## src/rtl/pdm_tx.sv

```systemverilog
// PCM-to-PDM transmitter: one-entry sample queue feeding a first-order error-feedback
// sigma-delta modulator; one PDM bit per CLK_DIV clocks, upstream stalls on s_ready.
module pdm_tx #(
  parameter int CLK_DIV      = 40,
  parameter int SAMPLE_WIDTH = 16,
  parameter int OSR          = 64
) (
  input  logic                           clk,
  input  logic                           rst,
  input  logic signed [SAMPLE_WIDTH-1:0] s_data,
  input  logic                           s_valid,
  output logic                           s_ready,
  output logic                           pdm_clk,
  output logic                           pdm_data,
  output logic                           sample_load,
  output logic                           underrun
);
  localparam int DIV_W = (CLK_DIV > 1) ? $clog2(CLK_DIV) : 1;
  localparam int BIT_W = (OSR > 1) ? $clog2(OSR) : 1;
  localparam logic [DIV_W-1:0] DIV_LAST = DIV_W'(CLK_DIV - 1);
  localparam logic [DIV_W-1:0] DIV_HALF = DIV_W'(CLK_DIV / 2);
  localparam logic [BIT_W-1:0] BIT_LAST = BIT_W'(OSR - 1);

  typedef enum logic {IDLE, RUN} state_t;

  state_t                  state_q, state_d;
  logic [DIV_W-1:0]        div_cnt_q, div_cnt_d;
  logic [BIT_W-1:0]        bit_cnt_q, bit_cnt_d;
  logic [SAMPLE_WIDTH-1:0] acc_q, acc_d;
  logic [SAMPLE_WIDTH-1:0] cur_q, cur_d;
  logic [SAMPLE_WIDTH-1:0] next_q, next_d;
  logic                    next_full_q, next_full_d;
  logic                    pdm_clk_q, pdm_clk_d;
  logic                    pdm_data_q, pdm_data_d;
  logic                    s_ready_q, s_ready_d;
  logic                    sample_load_q, sample_load_d;
  logic                    underrun_q, underrun_d;

  logic                    bit_tick;
  logic                    osr_end;
  logic                    accept;
  logic [SAMPLE_WIDTH-1:0] u;
  logic [SAMPLE_WIDTH:0]   sum;

  assign bit_tick = (div_cnt_q == DIV_LAST);
  assign osr_end  = bit_tick && (bit_cnt_q == BIT_LAST);
  assign accept   = s_valid && s_ready_q;

  // Flipping the sign bit turns two's complement into offset binary.
  assign u   = {~cur_q[SAMPLE_WIDTH-1], cur_q[SAMPLE_WIDTH-2:0]};
  assign sum = {1'b0, acc_q} + {1'b0, u};

  always_comb begin
    div_cnt_d = bit_tick ? '0 : div_cnt_q + DIV_W'(1);
    pdm_clk_d = (div_cnt_d >= DIV_HALF);
  end

  always_comb begin
    acc_d      = acc_q;
    pdm_data_d = pdm_data_q;
    bit_cnt_d  = bit_cnt_q;
    if (bit_tick) begin
      acc_d      = sum[SAMPLE_WIDTH-1:0];
      pdm_data_d = sum[SAMPLE_WIDTH];
      bit_cnt_d  = (bit_cnt_q == BIT_LAST) ? '0 : bit_cnt_q + BIT_W'(1);
    end
  end

  always_comb begin
    state_d       = state_q;
    cur_d         = cur_q;
    next_d        = next_q;
    next_full_d   = next_full_q;
    sample_load_d = 1'b0;
    underrun_d    = 1'b0;
    if (osr_end) begin
      if (next_full_q) begin
        cur_d         = next_q;
        next_full_d   = 1'b0;
        sample_load_d = 1'b1;
        state_d       = RUN;
      end else begin
        case (state_q)
          RUN:     underrun_d = 1'b1;
          default: underrun_d = 1'b0;
        endcase
      end
    end
    // A boundary-cycle handshake lands after the boundary decision, so it waits one block.
    if (accept) begin
      next_d      = s_data;
      next_full_d = 1'b1;
    end
    s_ready_d = ~next_full_d;
  end

  always_ff @(posedge clk) begin
    if (rst) begin
      state_q       <= IDLE;
      div_cnt_q     <= '0;
      bit_cnt_q     <= '0;
      acc_q         <= '0;
      cur_q         <= '0;
      next_q        <= '0;
      next_full_q   <= 1'b0;
      pdm_clk_q     <= 1'b0;
      pdm_data_q    <= 1'b0;
      s_ready_q     <= 1'b0;
      sample_load_q <= 1'b0;
      underrun_q    <= 1'b0;
    end else begin
      state_q       <= state_d;
      div_cnt_q     <= div_cnt_d;
      bit_cnt_q     <= bit_cnt_d;
      acc_q         <= acc_d;
      cur_q         <= cur_d;
      next_q        <= next_d;
      next_full_q   <= next_full_d;
      pdm_clk_q     <= pdm_clk_d;
      pdm_data_q    <= pdm_data_d;
      s_ready_q     <= s_ready_d;
      sample_load_q <= sample_load_d;
      underrun_q    <= underrun_d;
    end
  end

  assign s_ready     = s_ready_q;
  assign pdm_clk     = pdm_clk_q;
  assign pdm_data    = pdm_data_q;
  assign sample_load = sample_load_q;
  assign underrun    = underrun_q;

endmodule

```

## config.mk

```make
export PLATFORM = ihp-sg13g2
export DESIGN_NAME = pdm_tx
export DESIGN_NICKNAME = d
export VERILOG_FILES = /design/src/rtl/pdm_tx.sv
export SDC_FILE = /design/constraint.sdc
export NUM_CORES = 1
export LEC_CHECK = 0
export ABC_AREA = 1
export BUFFER_PORTS_ARGS = -buffer_cell sg13g2_buf_2
export CORE_ASPECT_RATIO = 0.8
export CORE_MARGIN = 20
export CORE_UTILIZATION = 50
export DETAILED_ROUTE_END_ITERATION = 8
export PLACE_DENSITY = 0.73
export SYNTH_ARGS = -nofsm -noshare
export SYNTH_HDL_FRONTEND = slang
export SYNTH_SLANG_ARGS = --single-unit
export TNS_END_PERCENT = 5
```

## constraint.sdc

```tcl
create_clock -name clk -period 1.8 [get_ports clk]
set_clock_uncertainty 0.05 [all_clocks]
set_input_delay 0.27 -clock clk [delete_from_list [all_inputs] [get_ports clk]]
set_output_delay 0.27 -clock clk [all_outputs]
set_load 0.01 [all_outputs]
```

Word level (Yosys, flattened, before mapping)
Index checks and enable logic that the tools add are counted.
{"block": "word_totals", "in_bits": 19, "reg_bits": 67, "wordCells": 32, "output_inout_bits": 5}
{"block": "op_classes", "n_addsub": 3, "n_mux": 6, "eq_ne": 2, "n_reduce_logical": 5, "bitwise": 3, "n_lt_le_gt_ge": 1}
{"operator": "$add 16x16->17", "count": 1}
{"operator": "$add 6x1->6 const B", "count": 2}
{"operator": "$eq 6x6->1 const B", "count": 2}
{"operator": "$mux 6", "count": 2}
{"operator": "$ge 6x5->1 const B", "count": 1}
{"operator": "$mux 1", "count": 4}
{"operator": "$not 1->1", "count": 3}
{"operator": "$reduce_or 3->1", "count": 1}
{"operator": "$logic_and 1x1->1", "count": 2}
{"operator": "$reduce_and 2->1", "count": 1}
{"operator": "$reduce_or 2->1", "count": 1}

Longest topological paths before layout
Gate-level depths: netlist (run 1).
{"block": "logic_depth", "ltp_word": 5, "mapped_depth": 18}

Worst setup path before layout (run 1)
OpenSTA, ideal clock, no wires.
{"block": "synth_timing", "path_type": "reg-to-reg", "startpoint": "register div_cnt_q[0]", "endpoint": "register cur_q[10]", "required_time_ps": 1626, "stages_incl_launch_ff": 18, "t_arrival_ps": 1520, "path_slack_ps": 106, "setup_ps": 124, "period_less_slack_ps": 1694, "path_buffers": 1, "cell_sequence": "dfrbpq_1 > nand2_2 > nor2_1 > inv_1 > nor4_2 > inv_2 > nor2_2 > and2_1 > and2_1 > nand2_1 > inv_1 > nand2_2 > nor2_2 > inv_1 > nor2_2 > buf_8 > o21ai_1 > a21oi_1"}
{"block": "synth_via", "elab_chain_len": 3}
{"element": "from (decl)", "line_no": "27", "rtl": "logic [DIV_W-1:0] div_cnt_q, div_cnt_d;"}
{"element": "from (signal assigned)", "line_no": "113", "rtl": "div_cnt_q <= div_cnt_d;"}
{"element": "$eq 6x6->1", "line_no": "45", "rtl": "assign bit_tick = (div_cnt_q == DIV_LAST);"}
{"element": "$logic_and 1x1->1", "line_no": "46", "rtl": "assign osr_end = bit_tick && (bit_cnt_q == BIT_LAST);"}
{"element": "$reduce_and 2->1 (no line)"}
{"element": "to (signal assigned)", "line_no": "116", "rtl": "cur_q <= cur_d;"}
{"element": "to (decl)", "line_no": "30", "rtl": "logic [SAMPLE_WIDTH-1:0] cur_q, cur_d;"}
No other way between the ends.
A chain may end at the register's enable or synchronous reset.

Worst setup path after layout (run 1)
{"block": "layout_timing", "startpoint": "register cur_q[0]", "endpoint": "register acc_q[15]"}
{"block": "layout_via", "elab_chain_len": 1}
{"element": "$add 16x16->17", "line_no": "51", "rtl": "assign sum = {1'b0, acc_q} + {1'b0, u};"}
{"element": "to (signal assigned)", "line_no": "102", "rtl": "acc_q <= '0;"}
{"element": "to (signal assigned)", "line_no": "115", "rtl": "acc_q <= acc_d;"}
{"element": "to (decl)", "line_no": "29", "rtl": "logic [SAMPLE_WIDTH-1:0] acc_q, acc_d;"}
No other way between the ends.

==> results.toml, run 1 <==
[worst_setup_path]
path_max_fanout = 3
arrival_ps = 1930
worstSetupStartpointType = "flip-flop"
path_cells = "nand2_2 > o21ai_1 > nand2_1 > nand3_1 > nand3_1 > nand2_2 > nand3_1 > nand2_2 > nand3_1 > nand2_2 > nand2_2 > nand3_1 > nand3_1 > nand2_2 > nand3_1 > nand2_2 > a21oi_2"
critPathKind = "reg2reg"
crit_family = "simple AND/OR/NAND/NOR gates"
slowest_stage = "dfrbpq_2"
crit_start = "cur_q[0]"
path_buf_inv = 0
endpoint_kind = "flip-flop"
cpPeakStageDelay_ps = 200
r2r_cells = 17
r2r-start = "cur_q[0]"
required_ps = 1960
cp.depth = 17

[die]
core-area_sq_mm = 0.0110
dieArea_sq_mm = 0.0221
io_pins = 24
die-height_um = 137
row_count = 24
die_w_um = 161
initial_utilization_pct = 53.7
nWellTaps = 0

[sta]
tightest_slew_ps = 342
min_period_over_period_pct = 98.7
grt_setup_unrepaired = "true"
drv_fanout = 1
drv_slew = 0
hold_slack_ps = 58.6
fin_crit_ps = 1780
max_freq_ghz = 0.563
relSlewSlack_pct = 86.3
hold_viol = 0
setup_viol = 0
fin_setup_tns_ps = 0

[route]
routedWlPerCell_um = 18.1
drt-initial-drc-count = 121
routed_wl_mm = 9.73
viasPerCell = 5.03
ant_nets = 0
remaining_drc_errors = 0
first_pass_iters = 4
num_vias = 2697

[hold_path]
worstHoldPathCells = 2
hp-class = "in2reg"
hold_start = "rst"

[synth]
ys_ff_latch = 67
yosysTopAreaCellShare_pct = 55.7
synthesis.area_sq_mm = 0.00589
yosysTopAreaCell = "dfrbpq_1"
synth.distinct_cells = 26
synth_area_leaders = "dfrbpq_1 (56%), nand2_1 (7.8%), o21ai_1 (7.5%)"
synthCells = 380
seq_area_frac_synth_pct = 55.7
synth_area_per_cell_sq_um = 15.5
yosys_warnings = 1

[global_routing]
antenna_found_initial = 0
grt_usage_pct = 5.94
grt_max_degree = 17
grt.overflow.total = 0
grt_pass1_wl_mm = 15.2
grt_pass1_vias = 2648

[finish]
post-route-util_pct = 67.5
area_delta_synth_final_pct = 25.8
nNetsFinal = 544
fillers = 543
fin_cells = 536
antennaDiodeCount = 0
drive_above_1_share_pct = 14.2

[clock_network]
htree_num_levels = 4
cts_made_buffers = 17
clk_pin_slew_worst_paths_ps = 30
clk_latency_ps = 330
numClockSinks = 67
root_buffer = "buf_4"
clockBufferDepth = 2
tritoncts = "built"

[pwr]
ir_worst_vdd_mv = 6.18
powerDensity_mw_per_mm2 = 441
leakage_nw = 260

[placed_design]
dp_cells = 485
gp_congestion = 0.507
port_buffers = 23
hpwl_mm = 7.07

[run_status]
failed_checks = "max-fanout violations"
status = "complete, but fails checks"

[run]
maxCapViolations = 0
## per-stage QoR
stage / total power, mW / cell area [sq um] / setup slack (ps)
2_1_floorplan: 2.14 / 6370 / 106
3_3_place_gp: 2.17 / 6720 / 19.5
3_5_place_dp: 2.17 / 6720 / -24.4
4_1_cts: 3.29 / 7200 / -12.8
5_1_grt: 3.36 / 7410 / -96.8
6_report: 3.27 / 7410 / 24.1
## repair_timing
action / 4_1_cts / 5_1_grt
cloned: 0 / 0
setup buffers: 3 / 21
pin swaps: 2 / 9
resized for setup: 0 / 21
setup endpoints to repair: 2 / 21
hold buffers: 0 / 0
## report_power, final
part / switching [mW] / total (mW) / internal [mW]
combinational: 0.0646 / 0.0936 / 0.0290
clock: 0.422 / 1.11 / 0.690
sequential: 0.00588 / 2.06 / 2.05
total: 0.493 / 3.27 / 2.77
## logic make-up (layout without fill, tap and decap cells)
| group | count (synthesis) | in the layout | share of synthesized area, % |
|---|---|---|---|
| compound gates | 100 | 100 | 15.7 |
| xor+xnor | 11 | 11 | 2.71 |
| buf+inv | 62 | 152 | 6.75 |
| flops | 67 | 67 | 55.7 |
| other cells | 1 | 67 | 0.123 |
| simple gates | 139 | 139 | 19.0 |
## cells in the mapped netlist
| cell | n |
|---|---|
| a22oi_1 | 6 |
| and2_1 | 3 |
| xnor2_1 | 6 |
| buf_1 | 10 |
| tiehi | 1 |
| buf_8 | 2 |
| nand2_1 | 63 |
| nor3_1 | 7 |
| a21o_1 | 2 |
| inv_2 | 1 |
| buf_2 | 1 |
| a21oi_1 | 43 |
| nand2_2 | 2 |
| nand2b_1 | 6 |
| nor2b_1 | 5 |
| o21ai_1 | 49 |
| xor2_1 | 5 |
| nor2_1 | 31 |
| or2_1 | 3 |
| nor4_2 | 1 |
| nand3_1 | 13 |
| dfrbpq_1 | 67 |
| nor2_2 | 3 |
| nand3b_1 | 1 |
| nand4_1 | 1 |
| inv_1 | 48 |
## routing by layer
layer,wire length (um),track usage [%],up-vias
Metal5,0,0,-
Metal4,248,0,0
Metal3,4300,10.1,54
Metal2,5180,14.1,1124
Metal1,-,-,1519
## final timing paths
path             endpoint  slack, ps
max             acc_q[15]         20
min          div_cnt_q[2]         60
max reg2reg     acc_q[15]         20
min reg2reg  div_cnt_q[0]        220
## worst register-to-register path, stage delays in order (launching register included)
cell	delay, ps
dfrbpq_2	200
nand2_2	70
o21ai_1	130
nand2_1	90
nand3_1	60
nand3_1	120
nand2_2	70
nand3_1	130
nand2_2	70
nand3_1	90
nand2_2	60
nand2_2	50
nand3_1	50
nand3_1	130
nand2_2	80
nand3_1	100
nand2_2	60
a21oi_2	50
## sequential cells by signal, summed over array words and instances (netlist names)
signal and cells:
acc_q 16, cur_q 16, next_q 16, bit_cnt_q 6
div_cnt_q 6, next_full_q 1, pdm_clk 1, pdm_data 1
s_ready 1, sample_load 1, state_q 1, underrun 1
## final cells by class
cell class	instances	area, sq um	share of cell area [%]
clock buffers	17	392	5.29
clock inverters	13	70.8	0.955
inverters	49	274	3.70
multi-input cells	250	2250	30.4
flip-flops and latches	67	3290	44.4
tie cells	67	486	6.56
repair buffers	73	648	8.74
## layout by cell type (no fill, tap or decap)
cell      netlist  layout
inv_2           1       4
o21ai_1        49      49
xnor2_1         6       6
nor2_1         31      30
nor4_2          1       1
nand3b_1        1       1
nor2b_1         5       5
or2_1           3       3
a21o_1          2       2
a21oi_2         0       2
tiehi           1      67
and2_1          3       3
buf_1          10      40
nand4_1         1       1
buf_4           0       1
dfrbpq_2        0       3
xor2_1          5       5
nand2_1        63      53
a21oi_1        43      41
nor2_2          3       4
nor3_1          7       7
a22oi_1         6       6
nand2b_1        6       6
nand3_1        13      13
dfrbpq_1       67      64
nand2_2         2      12
buf_8           2      20
buf_2           1      29
inv_1          48      58
Power figures use the tool's default switching activity.
==> run 2, diff against run 1 <==
ABC_AREA = not set   (was 1)
CTS_CLUSTER_SIZE = 4   (was not set)
SETUP_SLACK_MARGIN = 0.02   (was not set)
==> results.toml, run 2 <==
[finish]
layout_common_cells = "nand2_1 (91), tiehi (67), dfrbpq_1 (60)"
nNetsFinal = 540
post-route-util_pct = 64.6
reg.largest.list = "acc_q x16, cur_q x16, next_q x16"
antennaDiodeCount = 0
area_delta_synth_final_pct = 21.7
fin_cells = 532
layout_commonest_cell = "nand2_1"
drive_above_1_share_pct = 12.6

[worst_setup_path]
path_buf_inv = 0
cpPeakStageDelay_ps = 210
rrSetupSlack_ps = 40
path_cells = "a22oi_1 > o21ai_1 > a221oi_1 > a21o_2 > a21o_2 > a221oi_1 > a21oi_1 > nor2b_2 > mux2_1 > mux2_1"
critPathKind = "reg2reg"
worstSetupStartpointType = "flip-flop"
slowest_stage = "a221oi_1"
r2r-start = "acc_q[0]"
path_max_fanout = 3
r2r_cells = 10
required_ps = 1960
arrival_ps = 1920
endpoint_kind = "flip-flop"
crit_family = "compound AO/OA/AOI/OAI gates"
timing.rr.end = "acc_q[15]"

[clock_network]
clk_pin_slew_worst_paths_ps = 30
tritoncts = "built"
numClockSinks = 67
hold_buffers = 0
root_buffer = "buf_4"
clockBufferDepth = 2
htree_num_levels = 4
clk_latency_ps = 330
cts_made_buffers = 17

[die]
row_count = 25
die-height_um = 140
core-area_sq_mm = 0.0118
io_pins = 24
nWellTaps = 0
initial_utilization_pct = 53.1
die_w_um = 165
dieArea_sq_mm = 0.0231

[run_status]
failed_checks = "max-fanout violations"
status = "complete, but fails checks"

[route]
wl_metal2_mm = 4.96
remaining_drc_errors = 0
routedWlPerCell_um = 18.0
ant_nets = 0
num_vias = 2734
viasPerCell = 5.14
metal3WireLength_mm = 4.32
wl_metal4_um = 274
routed_wl_mm = 9.56
first_pass_iters = 4
drt-initial-drc-count = 140

[synth]
synthesis.area_sq_mm = 0.00626
synth_flop_cell = "dfrbpq_1"
yosys_warnings = 1
seq_area_frac_synth_pct = 52.5
synth_area_per_cell_sq_um = 16.0
synth_area_leaders = "dfrbpq_1 (52%), nand2_1 (11%), a21oi_1 (6.8%)"
synthCells = 391
synthTopCellsByCount = "nand2_1 (92), dfrbpq_1 (67), a21oi_1 (47)"
yosysTopAreaCellShare_pct = 52.5
synth.distinct_cells = 33
ys_ff_latch = 67
synth_most_common_cell = "nand2_1"
yosysTopAreaCell = "dfrbpq_1"

[global_routing]
grt_pass1_vias = 2873
antenna_found_initial = 0
grt_usage_pct = 5.98
grt.overflow.total = 0
grt_max_degree = 17
grt_pass1_wl_mm = 15.9

[sta]
fin_crit_ps = 1760
relSlewSlack_pct = 90.2
max_freq_ghz = 0.570
tightest_slew_ps = 245
drv_slew = 0
min_period_over_period_pct = 97.5
worst_slack_ps = 44.2
hold_viol = 0
setup_viol = 0
grt_setup_unrepaired = "true"
drv_fanout = 1

[hold_path]
worstHoldPathCells = 3
hp-class = "in2reg"
whs_endpoint = "next_q[15]"
hold_start = "s_data[15]"

[run]
maxCapViolations = 0

[placed_design]
port_buffers = 23
pre_cts_ws_ps = -2.64
dp_cells = 496
gp_congestion = 0.510
hpwl_mm = 7.23

[pwr]
total_power_mw = 3.26
leakage_nw = 296
ir_worst_vdd_mv = 4.40
powerDensity_mw_per_mm2 = 428
[run 2: cell types whose count changed in the layout (fill, tap and decap cells not counted), moves of 6 or more]
cell     change
nand3_1      -7
nor2_1      +11
nand2_1     +38
o21ai_1     -38
buf_1        -9
xor2_1      +14
inv_1       -37
xnor2_1     +11
nand2_2      -9
a21oi_1      +6
[run 2: how the worst max path moves through the flow]
stage | cells past startpoint | end | start | slack, ps
after floorplan | 10 | acc_q[15] | acc_q[0] | 100
after global routing | 10 | acc_q[15] | acc_q[0] | -10
after CTS | 10 | acc_q[15] | acc_q[0] | 20
after detailed placement | 10 | acc_q[15] | acc_q[0] | -3
after global placement | 10 | acc_q[15] | acc_q[0] | 50
final | 10 | acc_q[15] | acc_q[0] | 40
[run 2: cells by family after synthesis]
logic type	count (synthesis)	synth area share [%]
AO/OA/AOI/OAI	71	11.2
XOR/XNOR	36	8.35
buffers and inverters	24	2.61
flip-flops	67	52.5
multiplexers	4	1.16
other	1	0.116
AND/OR/NAND/NOR	188	24.1
[run 2: routing by layer]
layer / GRT usage, % / part of all wire (%) / vias up
Metal1: - / - / 1542
Metal2: 14.2 / 52 / 1143
Metal3: 10.1 / 45 / 49
Metal4: 0.0779 / 2.9 / 0
Metal5: 0 / 0 / -
[run 2: power by group]
group | internal, mW | total, mW | switching (mW)
Combinational | 0.0295 | 0.0833 | 0.0538
Sequential | 2.04 | 2.05 | 0.00987
Clock | 0.691 | 1.12 | 0.430
Total | 2.76 | 3.26 | 0.494
[run 2: timing repair]
| item | 4_1_cts | 5_1_grt |
|---|---|---|
| setup endpoints to repair | 1 | 20 |
| resized for setup | 0 | 11 |
| pin swaps | 4 | 8 |
| setup buffers | 2 | 4 |
[run 2: metrics by stage]
stage | hold WS, ps | TNS, ps | instance area [sq um]
3_3_place_gp | 218 | 0 | 7080
5_1_grt | 37.5 | -25.9 | 7610
3_5_place_dp | 223 | -2.64 | 7080
6_report | 57.3 | 0 | 7610
4_1_cts | 36.9 | 0 | 7560
2_1_floorplan | 203 | 0 | 6740
[run 2: layout make-up]
type                    instances  area (sq um)
fillers                       608          4180
flip-flops and latches         67          3290
multi-input cells             299          2810
repair buffers                 61           512
tie cells                      67           486
clock buffers                  17           392
clock inverters                13          70.8
inverters                       8          43.5
[run 2: tightest hold or removal path, delay by kind of cell]
family / cells / cell delay [ps]
AND/OR/NAND/NOR: 1 / 30
buffers and inverters: 1 / 60
AO/OA/AOI/OAI: 1 / 50
==> run 3, diff against run 2 <==
CTS_BUF_LIST = sg13g2_buf_8   (was not set)
==> results.toml, run 3 (same netlist as run 2, synthesis figures left out) <==
[clock_network]
hold_buffers = 0
htree_num_levels = 4
clockBufferDepth = 2
clk_pin_slew_worst_paths_ps = 30
cts_made_buffers = 17
tritoncts = "built"
numClockSinks = 67
root_buffer = "buf_8"
clk_latency_ps = 220

[die]
row_count = 25
die_w_um = 165
dieArea_sq_mm = 0.0231
io_pins = 24
die-height_um = 140
core-area_sq_mm = 0.0118
initial_utilization_pct = 53.1
nWellTaps = 0

[finish]
area_delta_synth_final_pct = 21.8
fillers = 608
layout_common_cells = "nand2_1 (91), tiehi (67), dfrbpq_1 (61)"
nNetsFinal = 540
drive_above_1_share_pct = 12.4
layout_commonest_cell = "nand2_1"
reg.largest.list = "acc_q x16, cur_q x16, next_q x16"
antennaDiodeCount = 0
post-route-util_pct = 64.6

[worst_setup_path]
path_cells = "a22oi_1 > o21ai_1 > a221oi_1 > a21o_2 > a21o_2 > a221oi_1 > a21oi_1 > nor2b_2 > mux2_1 > mux2_1"
r2r-start = "acc_q[0]"
r2r_cells = 10
arrival_ps = 1810
rrSetupSlack_ps = 50
crit_family = "compound AO/OA/AOI/OAI gates"
timing.rr.end = "acc_q[15]"
slowest_stage = "a221oi_1"
cpPeakStageDelay_ps = 210
cp.depth = 10
worstSetupStartpointType = "flip-flop"
path_buf_inv = 0
worstSetupEndpoint = "acc_q[15]"
required_ps = 1860
critPathKind = "reg2reg"
crit_start = "acc_q[0]"
path_max_fanout = 3
endpoint_kind = "flip-flop"

[run_status]
failed_checks = "max-fanout violations"
status = "complete, but fails checks"

[sta]
setup_viol = 0
hold_viol = 0
tightest_slew_ps = 242
drv_fanout = 1
grt_setup_unrepaired = "true"
fin_crit_ps = 1750
relSlewSlack_pct = 90.3
min_period_over_period_pct = 97.4
max_freq_ghz = 0.571
drv_slew = 0

[route]
num_vias = 2742
ant_nets = 0
wl_metal2_mm = 4.96
drt-initial-drc-count = 147
routed_wl_mm = 9.54
first_pass_iters = 4
metal3WireLength_mm = 4.34
routedWlPerCell_um = 17.9
remaining_drc_errors = 0
wl_metal4_um = 235
viasPerCell = 5.15

[pwr]
pwr-share-comb_pct = 2.5
p_int_mw = 2.78
power.share.switching_pct = 15.0
netSwitchingPower_uw = 493
ir_worst_vdd_mv = 4.40
powerDensity_mw_per_mm2 = 430
clkPwrFrac_pct = 34.7
total_power_mw = 3.28
p_seq_share_pct = 62.8
leakage_nw = 296

[global_routing]
grt_usage_pct = 5.98
grt_pass1_wl_mm = 15.9
antenna_found_initial = 0
grt.overflow.total = 0
grt_pass1_vias = 2866
grt_max_degree = 17

[placed_design]
hpwl_mm = 7.23
port_buffers = 23
gp_congestion = 0.510

[run]
maxCapViolations = 0

[hold_path]
hp-class = "in2reg"
run 3: how the worst min path moves through the flow:
stage                      start      endpoint  cells after the start
finish                s_data[15]    next_q[15]                      3
global route           s_data[2]     next_q[2]                      3
CTS                   s_data[14]    next_q[14]                      3
detailed placement  div_cnt_q[0]  div_cnt_q[0]                      1
global placement    div_cnt_q[0]  div_cnt_q[0]                      1
floorplan           div_cnt_q[0]  div_cnt_q[0]                      1
run 3: per-stage QoR:
stage	setup WS (ps)	hold WS, ps	setup TNS, ps	area (sq um)	cells
global placement	49.7	218	0	7080	496
global route	-12.2	157	-22.8	7620	532
finish	47.2	166	0	7620	532
floorplan	104	203	0	6740	457
CTS	25.0	149	0	7570	528
detailed placement	-2.64	223	-2.64	7080	496
run 3: repair_timing:
action	in CTS	in global routing
cloned	0	0
endpoints found under the setup margin	1	20
setup buffers	2	4
gates resized for setup	0	10
pin swaps	4	8
run 3: worst min-delay path, stage by stage:
cell	delay [ps]
buf_2	60
nand2_1	30
a21oi_1	50
run 3: power by group through the flow:
stage / clock [mW] / combinational [mW] / sequential [mW]
final: 1.14 / 0.0833 / 2.06
after global routing: 1.22 / 0.0963 / 2.06
after CTS: 1.17 / 0.0814 / 2.06
after detailed placement: 0 / 0.0810 / 2.07
after global placement: 0 / 0.0785 / 2.07
after floorplan: 0 / 0.0505 / 2.07
run 3: final cells by class:
class                      instances  area [sq um]  area share [%]
tie                               67           486            6.38
inverter                           8          43.5           0.571
multi-input combinational        299          2810            36.9
sequential                        67          3290            43.2
clock buffer                      17           401            5.26
timing repair buffer              61           512            6.71
clock inverter                    13          70.8           0.929
run 3: metal layers:
| metal | global-route usage [%] | vias up | part of all wire (%) |
|---|---|---|---|
| Metal3 | 10.0 | 52 | 45 |
| Metal2 | 14.3 | 1148 | 52 |
| Metal1 | - | 1542 | - |
| Metal4 | 0 | 0 | 2.5 |
| Metal5 | 0 | - | 0 |
